$ cat src/rtl/flag_xfer_scheduler.sv
// Round-robin scheduler that shares one toggle-based flag-crossing channel
// among NREQ source-domain requesters, enforcing GAP cycles between pulses.
module flag_xfer_scheduler #(
  parameter int NREQ = 4,
  parameter int IDW  = 2,
  parameter int GAP  = 6
) (
  input  logic            clock,
  input  logic            reset_n,
  input  logic            enable,
  input  logic [NREQ-1:0] req,
  input  logic            clr_overflow,
  output logic            flag_out,
  output logic [IDW-1:0]  flag_id,
  output logic [NREQ-1:0] grant,
  output logic [NREQ-1:0] pending,
  output logic            busy,
  output logic [NREQ-1:0] overflow,
  output logic            dbg_state
);

  localparam int CW = (GAP > 2) ? $clog2(GAP) : 1;
  // Counter reaches zero in the cycle before the earliest allowed next pulse.
  localparam logic [CW-1:0] CNT_LOAD = CW'(GAP - 1);

  typedef enum logic {S_IDLE, S_HOLD} state_t;

  state_t          state;
  logic [CW-1:0]   cnt;
  logic [IDW-1:0]  last;
  logic [IDW-1:0]  sel;
  logic [IDW-1:0]  hi_sel;
  logic [IDW-1:0]  lo_sel;
  logic            hi_found;
  logic            do_issue;
  logic [NREQ-1:0] iss_vec;

  // First pending index above last wins; otherwise wrap to the lowest pending.
  always_comb begin
    hi_found = 1'b0;
    hi_sel   = '0;
    lo_sel   = '0;
    for (int i = NREQ - 1; i >= 0; i--) begin
      if (pending[i] && (i > int'(last))) begin
        hi_found = 1'b1;
        hi_sel   = IDW'(i);
      end
      if (pending[i]) begin
        lo_sel = IDW'(i);
      end
    end
    sel = hi_found ? hi_sel : lo_sel;
  end

  assign do_issue  = enable && (|pending) &&
                     ((state == S_IDLE) || ((state == S_HOLD) && (cnt == '0)));
  assign iss_vec   = do_issue ? (NREQ'(1) << sel) : '0;
  assign dbg_state = (state == S_HOLD);

  always_ff @(posedge clock or negedge reset_n) begin
    if (!reset_n) begin
      state    <= S_IDLE;
      cnt      <= '0;
      last     <= IDW'(NREQ - 1);
      flag_out <= 1'b0;
      flag_id  <= '0;
      grant    <= '0;
      busy     <= 1'b0;
      pending  <= '0;
      overflow <= '0;
    end else begin
      // A request landing on its own issue cycle survives as a fresh pending bit.
      pending  <= (pending & ~iss_vec) | req;
      overflow <= (overflow & ~{NREQ{clr_overflow}}) | (req & pending & ~iss_vec);
      flag_out <= 1'b0;
      grant    <= '0;
      if (do_issue) begin
        flag_out <= 1'b1;
        grant    <= iss_vec;
        flag_id  <= sel;
        last     <= sel;
        busy     <= 1'b1;
        cnt      <= CNT_LOAD;
        state    <= S_HOLD;
      end else begin
        case (state)
          S_HOLD: begin
            if (cnt == '0) begin
              busy  <= 1'b0;
              state <= S_IDLE;
            end else begin
              cnt <= cnt - 1'b1;
            end
          end
          default: begin
            busy <= 1'b0;
          end
        endcase
      end
    end
  end

endmodule

$ cat config.mk
export PLATFORM = asap7
export DESIGN_NAME = flag_xfer_scheduler
export DESIGN_NICKNAME = d
export VERILOG_FILES = /design/src/rtl/flag_xfer_scheduler.sv
export SDC_FILE = /design/constraint.sdc
export NUM_CORES = 1
export LEC_CHECK = 0
export BUFFER_PORTS_ARGS = -buffer_cell BUFx2_ASAP7_75t_R
export CAP_MARGIN = 20
export CORE_ASPECT_RATIO = 0.8
export CORE_UTILIZATION = 33
export CORNER = WC
export DETAILED_ROUTE_END_ITERATION = 16
export PLACE_DENSITY = 0.61
export SLEW_MARGIN = 5
export SYNTH_ARGS = -nofsm -noshare
export SYNTH_HDL_FRONTEND = slang
export SYNTH_SLANG_ARGS = --single-unit
$ cat constraint.sdc
# times in ps, capacitances in fF
create_clock -name clock -period 380 [get_ports clock]
set_input_delay 38 -clock clock [delete_from_list [all_inputs] [get_ports clock]]
set_output_delay 38 -clock clock [all_outputs]
set_load 1 [all_outputs]
==> summary.md, run 1 <==
| Metric | Value |
|---|---|
| Die Y | just over 8 um |
| Slew HR | 0.515 |
| Port bufs | 24 |
| Final WL | ~290 um |
| Die width | roughly 9.6 um |
| # setup viols final | 0 |
| Cells after synthesis | roughly 100 |
| Final Wtd Congestion | 0.505 |
| First drt pass iteration count | 2 |
| Fillcell total | ~250 |
| Clock slew at reported path FFs | about 54 ps |
| Fin crit share | 0.994 |
| Ys flop type | DFFASRHQNx1 |
| M2 wire length | about 120 um |
| Clock Latency Late Sink | between 60 and 70 ps |
| Synth warn | 1 |
| TritonCTS clock tree | built |
| Number of synthesized register bits | 22 |
| Clock tree sinks | 22 |
| Syn Std Cell Area | between 15 and 20 um2 |
| Via/cell ratio | around 5.3 |
| PD cells | between 10,000 and 15,000 nW/um2 |
| Core Box Area | approximately 45 um2 |
| Worst slew pin tran | 155 ps |
| Asr flop ratio synth | 1.00 |
| Synth cell count leaders | 23 x INVx1, 22 x DFFASRHQNx1, 7 x OA21x2, 7 x OAI21x1, 5 x AO21x1 |
| CTS buffer count | 3 |
| Worst path required time | 447 ps |
| Crit path DAT | between 400 and 500 ps |
| Drt wl/cell | roughly 1.3 um |
| # rows | 22 |
| Synth top area cells | DFFASRHQNx1 55%, INVx1 6.6%, OAI21x1 5.3%, OA21x2 4.7%, AO21x1 2.9% |
| Worst path cell trace | OR2x2 -> AO22x2 -> AO221x1 -> OR4x1 -> AO32x1 |
| Register area share after synthesis | 0.546 |
| Kind of cell adding the most delay to the critical path | compound AO/OA/AOI/OAI gates |
| Status | complete, no violations |
| Setup Crit Path Kind | reg -> reg |
| Ratio of cells with drive above 1 in the final layout | 0.436 |
| RSZ-0062 raised after global routing | yes |
| WL M4 | ~25 um |
| Antenna Cells | 0 |
| Post-route insts no fill | roughly 220 |
| First-pass GRT wire length | between 400 and 500 um |
| Pleak | 0.205 uW |
| Critical Path Start Type | flip-flop |
| Clock buffer depth | 2 |
| Initial core utilization | 0.340 |
| Synth cell types | 28 |
| Final hold slack | ~4.2 ps |
| DRC Markers | 0 |
| Core Util, Final | 0.470 |
| Vias in the first global route | around 1,100 |
| Slew Limit Fails | 0 |
| Pin count of the biggest net entering global routing | 23 |
| Final Critical Period | 378 ps |
| Root buffer cell | BUFx2 |
| Fin nets | approximately 180 |
| FF-to-FF setup slack | 2 ps |
| Most area-hungry cell type in the Yosys netlist | DFFASRHQNx1 |
| Max cap viols | 0 |
| Avg Cell Area, Syn | between 0.15 and 0.2 um2 |
| Hold Crit Class | in -> async |
| H-tree depth | 1 |
| Crit-path max FO | 4 |
| Clk_skew | between 6 and 7 ps |
| Reg2reg end | overflow[2]$_DFF_PN0_ |
| R2R cell count | 5 |
| Register Area | ~8.3 um2 |
| CP Capture Type | flip-flop |
| Slowest-stage cell, CP | DFFASRHQNx1 |
| Count leader, synth | INVx1 |
| Reg-to-Reg Start | last[1]$_DFFE_PN1P_ |
| Total length of routed M3 wires | approximately 130 um |
| VDD IR max | ~0.0031 V |
| Grt ovf | 0 |
| Fmax | around 2600 MHz |
| GRT Total Usage | 0.0500 |
| Placed insts | 200 |
| Post-DRT Antenna Nets | 0 |
| Crit path buf inv count | 0 |
| Crit-path max cell delay | 119 ps |
| DP Wirelength | around 230 um |
| Top cell type's share of synthesized area | 0.546 |
| Area occupied by multi-input gates | just over 5 um2 |
| Number of hold violations in the final report | 0 |
| Ports | 25 |
| Tot Pwr | 229 uW |
| Setup_tns | 0 ps |
| Iter 0 DRT Violations | 31 |
| Die area | between 70 and 80 um2 |
| Layout area overhead | 38.3% |
| Via count | approximately 1,100 |
==> cells by family (layout without fill, tap and decap cells) <==
kind of cell,Yosys count,count (layout),share of synthesized area
other,1,22,0.00287
AO/OA/AOI/OAI,30,30,0.224
AND/OR/NAND/NOR,17,17,0.114
buffers and inverters,31,81,0.113
flip-flops,22,22,0.546
==> state kept, by name, indices dropped and copies added, names as in the netlist <==
signal,flops
busy,1
cnt,3
dbg_state,1
flag_id,2
flag_out,1
grant,4
last,2
overflow,4
pending,4
==> timing repair <==
| action | 4_1_cts | 5_1_grt |
|---|---|---|
| setup endpoints to repair | 4 | 9 |
| setup buffers | 1 | 4 |
| resized for setup | 1 | 2 |
| hold endpoints to repair | 28 | 1 |
| hold buffers | 7 | 1 |
| pin swaps | 6 | 10 |
==> cells in the final DEF (no fill, tap or decap) <==
cell / n
NAND2x2: 1
BUFx3: 4
TIEHIx1: 22
NAND3x1: 1
AND4x2: 1
NOR2x1: 2
OAI21x1: 7
NOR2x2: 1
AO22x2: 1
OA211x2: 2
AND3x1: 1
BUFx2: 49
OA21x2: 7
AOI221x1: 1
OAI22x1: 2
AO21x1: 5
OR3x1: 1
AO221x1: 1
AO21x2: 1
DFFASRHQNx1: 22
NAND2x1: 4
INVx2: 3
OR2x2: 2
AND2x2: 1
INVx5: 1
BUFx6f: 1
AO32x1: 3
OR4x1: 2
INVx1: 23
==> stage by stage <==
step	setup slack [ps]	instance area, um2
3_3_place_gp	1.76	19.9
5_1_grt	-7.39	21.1
2_1_floorplan	-24.7	16.2
4_1_cts	0.179	20.7
3_5_place_dp	1.42	19.9
6_report	2.28	21.1
==> where the power goes <==
part | internal, uW | switching, uW | total [uW]
combinational | 63.3 | 57.5 | 121
clock | 6.41 | 14.9 | 21.3
sequential | 75.2 | 11.6 | 86.9
==> worst max path at each step <==
stage | start | to | slack (ps) | depth (start not counted)
after CTS | pending[2]$_DFF_PN0_ | overflow[0]$_DFF_PN0_ | 0.2 | 6
after floorplan | last[1]$_DFFE_PN1P_ | overflow[2]$_DFF_PN0_ | -25 | 6
after global routing | last[1]$_DFFE_PN1P_ | overflow[1]$_DFF_PN0_ | -7 | 5
after global placement | pending[3]$_DFF_PN0_ | overflow[0]$_DFF_PN0_ | 2 | 6
after detailed placement | last[1]$_DFFE_PN1P_ | overflow[0]$_DFF_PN0_ | 1 | 6
final | last[1]$_DFFE_PN1P_ | overflow[2]$_DFF_PN0_ | 2 | 5
==> routing by layer <==
| layer | GRT usage | up-vias | part of all wire |
|---|---|---|---|
| M1 | - | 445 | - |
| M2 | 0.114 | 624 | 0.41 |
| M3 | 0.0913 | 65 | 0.46 |
| M4 | 0.0256 | 14 | 0.087 |
| M5 | 0.0164 | 0 | 0.038 |
| M6 | 0 | 0 | 0 |
| M7 | 0 | - | 0 |
==> area by class of cell <==
type,count,area share
clock buffers,3,0.0104
inverters,27,0.0608
multi-input cells,47,0.245
flip-flops and latches,22,0.395
well taps,44,0.0608
tie cells,22,0.0456
repair buffers,51,0.182
Power figures use the tool's default switching activity.
==> run 2, diff against run 1 <==
--- a/config.mk
+++ b/config.mk
@@ -7,11 +7,13 @@
 export LEC_CHECK = 0
 export BUFFER_PORTS_ARGS = -buffer_cell BUFx2_ASAP7_75t_R
 export CAP_MARGIN = 20
+export CELL_PAD_IN_SITES_DETAIL_PLACEMENT = 1
+export CELL_PAD_IN_SITES_GLOBAL_PLACEMENT = 1
 export CORE_ASPECT_RATIO = 0.8
 export CORE_UTILIZATION = 33
 export CORNER = WC
 export DETAILED_ROUTE_END_ITERATION = 16
-export PLACE_DENSITY = 0.61
+export PLACE_DENSITY = 0.72
 export SLEW_MARGIN = 5
 export SYNTH_ARGS = -nofsm -noshare
 export SYNTH_HDL_FRONTEND = slang
==> run 2 against run 1 <==
Sequential power is 0.6% lower. Power is 5.1% higher. Fmax is 0.43% higher. Core utilization is 0.52 points higher. Hold slack worse by 3.1 ps. Critical path type unchanged. Largest power group unchanged. Highest routed layer unchanged.
==> summary.md, run 2 (synthesis gave the netlist of run 1 again) <==
| Metric | Value |
|---|---|
| VDD IR max | 0.00270 V (was 0.00310 V) |
| Drt wl/cell | 1.48 um (was 1.33 um) |
| Crit path buf inv count | 2 (was 0) |
| Worst path required time | 423 ps (was 447 ps) |
| Die width | 9.60 um (unchanged) |
| TritonCTS clock tree | built (unchanged) |
| Clock tree sinks | 22 (unchanged) |
| Die Y | 8.08 um (unchanged) |
| Worst slew pin tran | 155 ps (about the same) |
| CTS buffer count | 3 (unchanged) |
| Fmax | 2660 MHz (was 2650 MHz) |
| Worst path cell trace | BUFx3 -> INVx2 -> AND3x1 -> AOI221x1 -> OA211x2 -> OAI22x1 (was OR2x2 -> AO22x2 -> AO221x1 -> OR4x1 -> AO32x1) |
| First drt pass iteration count | 2 (unchanged) |
| Clk_skew | 6.50 ps (was 6.78 ps) |
| Initial core utilization | 0.340 (unchanged) |
| Via/cell ratio | 5.34 (was 5.31) |
| Biggest regs | grant: 4 flops, overflow: 4 flops, pending: 4 flops (unchanged) |
| Pleak | 0.206 uW (was 0.205 uW) |
| R2R cell count | 6 (was 5) |
| Layout area overhead | 39.8% (was 38.3%) |
| Ports | 25 (unchanged) |
| Status | complete, no violations (unchanged) |
| Setup Crit Path Kind | reg -> reg (unchanged) |
| Area occupied by multi-input gates | 5.18 um2 (unchanged) |
| Hold Crit Class | in -> async (unchanged) |
| Root buffer cell | BUFx2 (unchanged) |
| First-pass GRT wire length | 526 um (was 489 um) |
| RSZ-0062 raised after global routing | yes (unchanged) |
| Core Box Area | 44.9 um2 (unchanged) |
| Via count | 1,165 (was 1,148) |
| Critical Path Start Type | flip-flop (unchanged) |
| Post-DRT Antenna Nets | 0 (unchanged) |
| Slew Limit Fails | 0 (unchanged) |
| Commonest cells after routing, fill and taps aside | 52 x BUFx2, 22 x INVx1, 22 x DFFASRHQNx1, 22 x TIEHIx1 (was 49 x BUFx2, 23 x INVx1, 22 x DFFASRHQNx1, 22 x TIEHIx1) |
| FF-to-FF setup slack | 4 ps (was 2 ps) |
| Clock slew at reported path FFs | 57 ps (was 54 ps) |
| Register Area | 8.34 um2 (unchanged) |
| Clock buffer depth | 2 (unchanged) |
| Fin area | 21.3 um2 (was 21.1 um2) |
| Die area | 77.6 um2 (unchanged) |
| Final Critical Period | 376 ps (was 378 ps) |
| Grt ovf | 0 (unchanged) |
| Setup_tns | 0 ps (unchanged) |
| CP Capture Type | flip-flop (unchanged) |
| Antenna Cells | 0 (unchanged) |
| Slowest-stage cell, CP | DFFASRHQNx1 (unchanged) |
| Crit-path max FO | 4 (unchanged) |
| Reg-to-Reg Start | last[1]$_DFFE_PN1P_ (unchanged) |
| Number of hold violations in the final report | 0 (unchanged) |
| Final Wtd Congestion | 0.485 (was 0.505) |
| Iter 0 DRT Violations | 37 (was 31) |
| DRC Markers | 0 (unchanged) |
| Fillcell total | 301 (was 245) |
| Pin count of the biggest net entering global routing | 23 (unchanged) |
| H-tree depth | 1 (unchanged) |
| Clock Latency Late Sink | 71 ps (was 69 ps) |
| Port bufs | 24 (unchanged) |
| Crit path DAT | 419 ps (was 444 ps) |
| Final WL | 322 um (was 288 um) |
| GRT Total Usage | 0.0548 (was 0.0500) |
| DP Wirelength | 235 um (was 229 um) |
| Crit-path max cell delay | 116 ps (was 119 ps) |
| Slew HR | 0.516 (was 0.515) |
| Vias in the first global route | 1,099 (was 1,094) |
| Ratio of cells with drive above 1 in the final layout | 0.448 (was 0.436) |
| # rows | 22 (unchanged) |
| PD cells | 11,300 nW/um2 (was 10,900 nW/um2) |
| # setup viols final | 0 (unchanged) |
| Fin nets | 183 (was 182) |
| Kind of cell adding the most delay to the critical path | compound AO/OA/AOI/OAI gates (unchanged) |
| Most common cell after layout, fill and taps aside | BUFx2 (unchanged) |
| Max cap viols | 0 (unchanged) |
| Post-placement cell area | 19.7 um2 (was 19.9 um2) |
| Fin crit share | 0.990 (was 0.994) |
| Reg2reg end | overflow[0]$_DFF_PN0_ (was overflow[2]$_DFF_PN0_) |
run 2: layout make-up:
type | instances | share of cell area
Clock buffer | 4 | 0.0184
Timing Repair Buffer | 52 | 0.182
Tap cell | 44 | 0.0601
Sequential cell | 22 | 0.391
Tie cell | 22 | 0.0451
Multi-Input combinational cell | 47 | 0.242
Inverter | 27 | 0.0608
run 2: what timing repair did:
action,4_1_cts,5_1_grt
endpoints found under the setup margin,6,12
pin swaps,1,5
cloned,0,0
endpoints found under the hold margin,29,0
gates resized for setup,2,2
setup buffers,3,4
hold buffers,8,0
run 2: stage by stage:
| stage | hold slack [ps] | instances | util | total power, uW | setup WS (ps) |
|---|---|---|---|---|---|
| 5_1_grt | 0.873 | 218 | 0.475 | 251 | -11.8 |
| 3_3_place_gp | 63.9 | 199 | 0.440 | 199 | -0.815 |
| 2_1_floorplan | -4.84 | 122 | - | 168 | -24.7 |
| 3_5_place_dp | 63.4 | 199 | 0.440 | 202 | -7.00 |
| 6_report | 1.12 | 218 | 0.475 | 241 | 3.91 |
| 4_1_cts | 3.04 | 214 | 0.467 | 236 | 0.723 |
run 2: worst max-delay path by stage:
stage | startpoint | endpoint | slack [ps] | cells past startpoint
after floorplan | last[1]$_DFFE_PN1P_ | overflow[2]$_DFF_PN0_ | -25 | 6
after global placement | last[1]$_DFFE_PN1P_ | overflow[2]$_DFF_PN0_ | -0.8 | 5
after detailed placement | last[1]$_DFFE_PN1P_ | overflow[1]$_DFF_PN0_ | -7 | 5
after CTS | last[1]$_DFFE_PN1P_ | overflow[1]$_DFF_PN0_ | 0.7 | 5
after global routing | last[1]$_DFFE_PN1P_ | overflow[0]$_DFF_PN0_ | -12 | 6
final | last[1]$_DFFE_PN1P_ | overflow[0]$_DFF_PN0_ | 4 | 6
run 2: worst register-to-register path, delay by kind of cell, from the launching register on:
kind | cells | stage delay, ps
flops | 1 | 116
buf+inv | 2 | 54
simple gates | 1 | 43
compound gates | 3 | 134
run 2: per-layer routing:
| layer | track usage | routed length (um) |
|---|---|---|
| M6 | 0 | 0 |
| M5 | 0.0268 | 16 |
| M2 | 0.119 | 125 |
| M7 | 0 | 0 |
| M3 | 0.100 | 155 |
| M4 | 0.0250 | 25 |
run 2: power by group:
| group | switching (uW) | leakage (uW) | internal [uW] |
|---|---|---|---|
| clock network | 16.2 | 0.00613 | 13.3 |
| logic | 59.8 | 0.146 | 64.9 |
| registers | 11.1 | 0.0548 | 75.2 |
==> run 3, diff against run 2 <==
--- a/config.mk
+++ b/config.mk
@@ -5,6 +5,7 @@
 export SDC_FILE = /design/constraint.sdc
 export NUM_CORES = 1
 export LEC_CHECK = 0
+export ABC_AREA = 1
 export BUFFER_PORTS_ARGS = -buffer_cell BUFx2_ASAP7_75t_R
 export CAP_MARGIN = 20
 export CELL_PAD_IN_SITES_DETAIL_PLACEMENT = 1
@@ -13,7 +14,7 @@
 export CORE_UTILIZATION = 33
 export CORNER = WC
 export DETAILED_ROUTE_END_ITERATION = 16
-export PLACE_DENSITY = 0.72
+export PLACE_DENSITY = 0.69
 export SLEW_MARGIN = 5
 export SYNTH_ARGS = -nofsm -noshare
 export SYNTH_HDL_FRONTEND = slang
==> constraint.sdc (replaced) <==
# times in ps, capacitances in fF
create_clock -name clock -period 460 [get_ports clock]
set_input_delay 46 -clock clock [delete_from_list [all_inputs] [get_ports clock]]
set_output_delay 46 -clock clock [all_outputs]
set_load 1 [all_outputs]
==> run 3 against run 2 <==
Largest cell class unchanged. Highest routed layer unchanged. Flip-flop and latch count is the same. Combinational power decreased by 14%. Critical endpoint is now pending[3]$_DFF_PN0_. Synthesized cell count increased by 11%.
==> summary.md, run 3 <==
| Metric | Value |
|---|---|
| Status | complete, no violations (unchanged) |
| M2 wire length | 115 um (was 125 um) |
| Top cell type's share of synthesized area | 0.503 (was 0.546) |
| TritonCTS clock tree | built (unchanged) |
| Crit-path max cell delay | 135 ps (was 116 ps) |
| Grt ovf | 0 (unchanged) |
| PD cells | 10,000 nW/um2 (was 11,300 nW/um2) |
| Port bufs | 24 (unchanged) |
| Setup_tns | 0 ps (unchanged) |
| Commonest cells after routing, fill and taps aside | 33 x BUFx2, 22 x INVx1, 22 x DFFASRHQNx1, 22 x TIEHIx1, 18 x NAND2x1 (was 52 x BUFx2, 22 x INVx1, 22 x DFFASRHQNx1, 22 x TIEHIx1) |
| Vias in the first global route | 1,088 (was 1,099) |
| Worst path cell trace | NAND2x1 -> OAI21x1 -> NOR2x2 -> INVx1 -> NOR3x2 -> OAI21x1 (was BUFx3 -> INVx2 -> AND3x1 -> AOI221x1 -> OA211x2 -> OAI22x1) |
| Final WL | 301 um (was 322 um) |
| Fin nets | 174 (was 183) |
| Die width | 9.93 um (was 9.60 um) |
| Clock slew at reported path FFs | 59 ps (was 57 ps) |
| VDD IR max | 0.00307 V (was 0.00270 V) |
| Initial core utilization | 0.339 (was 0.340) |
| Drt wl/cell | 1.43 um (was 1.48 um) |
| Post-placement cell area | 20.2 um2 (was 19.7 um2) |
| Fillcell total | 333 (was 301) |
| Cell mode on critical path | OAI21x1 |
| Via count | 1,057 (was 1,165) |
| Layout area overhead | 26.7% (was 39.8%) |
| Number of synthesized register bits | 22 (unchanged) |
| Die area | 82.8 um2 (was 77.6 um2) |
| Pin count of the biggest net entering global routing | 23 (unchanged) |
| Tot Pwr | 210 uW (was 241 uW) |
| Post-DRT Antenna Nets | 0 (unchanged) |
| Number of hold violations in the final report | 0 (unchanged) |
| Avg Cell Area, Syn | 0.148 um2 (was 0.151 um2) |
| Clock buffer depth | 2 (unchanged) |
| Fin area | 21.0 um2 (was 21.3 um2) |
| Final Wtd Congestion | 0.487 (was 0.485) |
| Fin crit share | 0.896 (was 0.990) |
| Iter 0 DRT Violations | 13 (was 37) |
| Core Box Area | 49.0 um2 (was 44.9 um2) |
| RSZ-0062 raised after global routing | no (was yes) |
| Total length of routed M3 wires | 153 um (was 155 um) |
| DP Wirelength | 244 um (was 235 um) |
| Setup Buffers After CTS | 0 (was 3) |
| Max cap viols | 0 (unchanged) |
| Critical Path Start Type | flip-flop (unchanged) |
| Crit-path max FO | 12 (was 4) |
| Root buffer cell | BUFx2 (unchanged) |
| Resized cells post-CTS | 0 (was 2) |
| Most area-hungry cell type in the Yosys netlist | DFFASRHQNx1 (unchanged) |
| Slew HR | 0.525 (was 0.516) |
| Core Util, Final | 0.429 (was 0.475) |
| Antenna Cells | 0 (unchanged) |
| Synth top area cells | DFFASRHQNx1 50%, OAI21x1 11%, NAND2x1 9.5%, INVx1 5.8%, AOI21x1 2.8% (was DFFASRHQNx1 55%, INVx1 6.6%, OAI21x1 5.3%, OA21x2 4.7%, AO21x1 2.9%) |
| Final Critical Period | 412 ps (was 376 ps) |
| H-tree depth | 1 (unchanged) |
| WL M4 | 15 um (was 25 um) |
| Setup Crit Path Kind | reg -> reg (unchanged) |
| Slowest-stage cell, CP | DFFASRHQNx1 (unchanged) |
| Ports | 25 (unchanged) |
| Via/cell ratio | 5.01 (was 5.34) |
| Syn Std Cell Area | 16.6 um2 (was 15.3 um2) |
| Cells after synthesis | 112 (was 101) |
| Area occupied by multi-input gates | 6.46 um2 (was 5.18 um2) |
| First-pass GRT wire length | 511 um (was 526 um) |
| # rows | 23 (was 22) |
| # setup viols final | 0 (unchanged) |
| Placed insts | 201 (was 199) |
| Biggest regs | grant: 4 flops, overflow: 4 flops, pending: 4 flops (unchanged) |
| CTS buffer count | 3 (unchanged) |
| Worst slew pin tran | 152 ps (was 155 ps) |
| DRC Markers | 0 (unchanged) |
| Hold Crit Class | in -> async (unchanged) |
| Clk_skew | 7.36 ps (was 6.50 ps) |
| Most common cell after layout, fill and taps aside | BUFx2 (unchanged) |
| Worst path required time | 501 ps (was 423 ps) |
| Synth warn | 1 (unchanged) |
| Synth cell count leaders | 22 x DFFASRHQNx1, 22 x INVx1, 18 x NAND2x1 (was 23 x INVx1, 22 x DFFASRHQNx1, 7 x OA21x2, 7 x OAI21x1, 5 x AO21x1) |
| Register area share after synthesis | 0.503 (was 0.546) |
| Pleak | 0.182 uW (was 0.206 uW) |
| Synth cell types | 21 (was 28) |
| Clock Latency Late Sink | 72 ps (was 71 ps) |
| Register Area | 8.34 um2 (unchanged) |
| CP Capture Type | flip-flop (unchanged) |
| Die Y | 8.34 um (was 8.08 um) |
| R2R cell count | 6 (unchanged) |
| Ys flop type | DFFASRHQNx1 (unchanged) |
| First drt pass iteration count | 2 (unchanged) |
| Fmax | 2430 MHz (was 2660 MHz) |
| Post-route insts no fill | 211 (was 218) |
| Slew Limit Fails | 0 (unchanged) |
| Asr flop ratio synth | 1.00 (unchanged) |
| Ratio of cells with drive above 1 in the final layout | 0.321 (was 0.448) |
| GRT Total Usage | 0.0500 (was 0.0548) |
| Crit path DAT | 453 ps (was 419 ps) |
| Clock tree sinks | 22 (unchanged) |
-- run 3: power by group --
group	leakage (uW)	switching, uW	internal (uW)	total, uW
registers	0.0550	13.6	65.4	79.1
clock network	0.00613	13.3	11.0	24.3
logic	0.121	64.6	42.1	107
-- run 3: worst max-delay path, delay by kind of cell (launching register included) --
kind / cells / cell delay, ps
AND/OR/NAND/NOR: 3 / 133
buffers and inverters: 1 / 48
flip-flops: 1 / 135
AO/OA/AOI/OAI: 2 / 66
-- run 3: area by class of cell --
class                           count  area share
Clock buffer                        4      0.0187
Inverter                           27      0.0638
Multi-Input combinational cell     60       0.307
Sequential cell                    22       0.397
Tap cell                           46      0.0638
Tie cell                           22      0.0458
Timing Repair Buffer               30       0.104
-- run 3: cell families (layout without fill, tap and decap cells) --
group                  count (synthesis)  after routing  share of synthesized area
AND/OR/NAND/NOR                       35             35                      0.219
buffers and inverters                 29             61                      0.105
AO/OA/AOI/OAI                         25             25                      0.170
flip-flops                            22             22                      0.503
other                                  1             22                    0.00264
-- run 3: per-layer routing --
| metal | part of all wire | vias up | global-route usage |
|---|---|---|---|
| M7 | 0 | - | 0 |
| M6 | 0 | 0 | 0 |
| M5 | 0.053 | 0 | 0.0233 |
| M4 | 0.050 | 18 | 0.0176 |
| M3 | 0.51 | 30 | 0.105 |
| M2 | 0.38 | 593 | 0.0978 |
| M1 | - | 416 | - |
-- run 3: worst paths after layout --
path | startpoint | end | slack [ps]
setup / recovery | pending[1]$_DFF_PN0_ | pending[3]$_DFF_PN0_ | 48
hold / removal | reset_n | grant[3]$_DFF_PN0_ | 8
setup reg to reg | pending[1]$_DFF_PN0_ | pending[3]$_DFF_PN0_ | 48
hold reg to reg | flag_id[0]$_DFFE_PN0P_ | flag_id[0]$_DFFE_PN0P_ | 83
max in group asynchronous | reset_n | last[1]$_DFFE_PN1P_ | 369
min in group clock | req[3] | pending[3]$_DFF_PN0_ | 18
-- run 3: timing repair --
action	4_1_cts	5_1_grt
endpoints found under the hold margin	28	0
endpoints found under the setup margin	0	0
hold buffers	6	0
-- run 3: stage by stage --
step	setup WS [ps]	hold WS, ps
global route	27.1	9.75
CTS	41.3	9.82
global placement	61.5	79.3
finish	47.9	8.27
detailed placement	50.9	80.5
floorplan	88.8	3.16
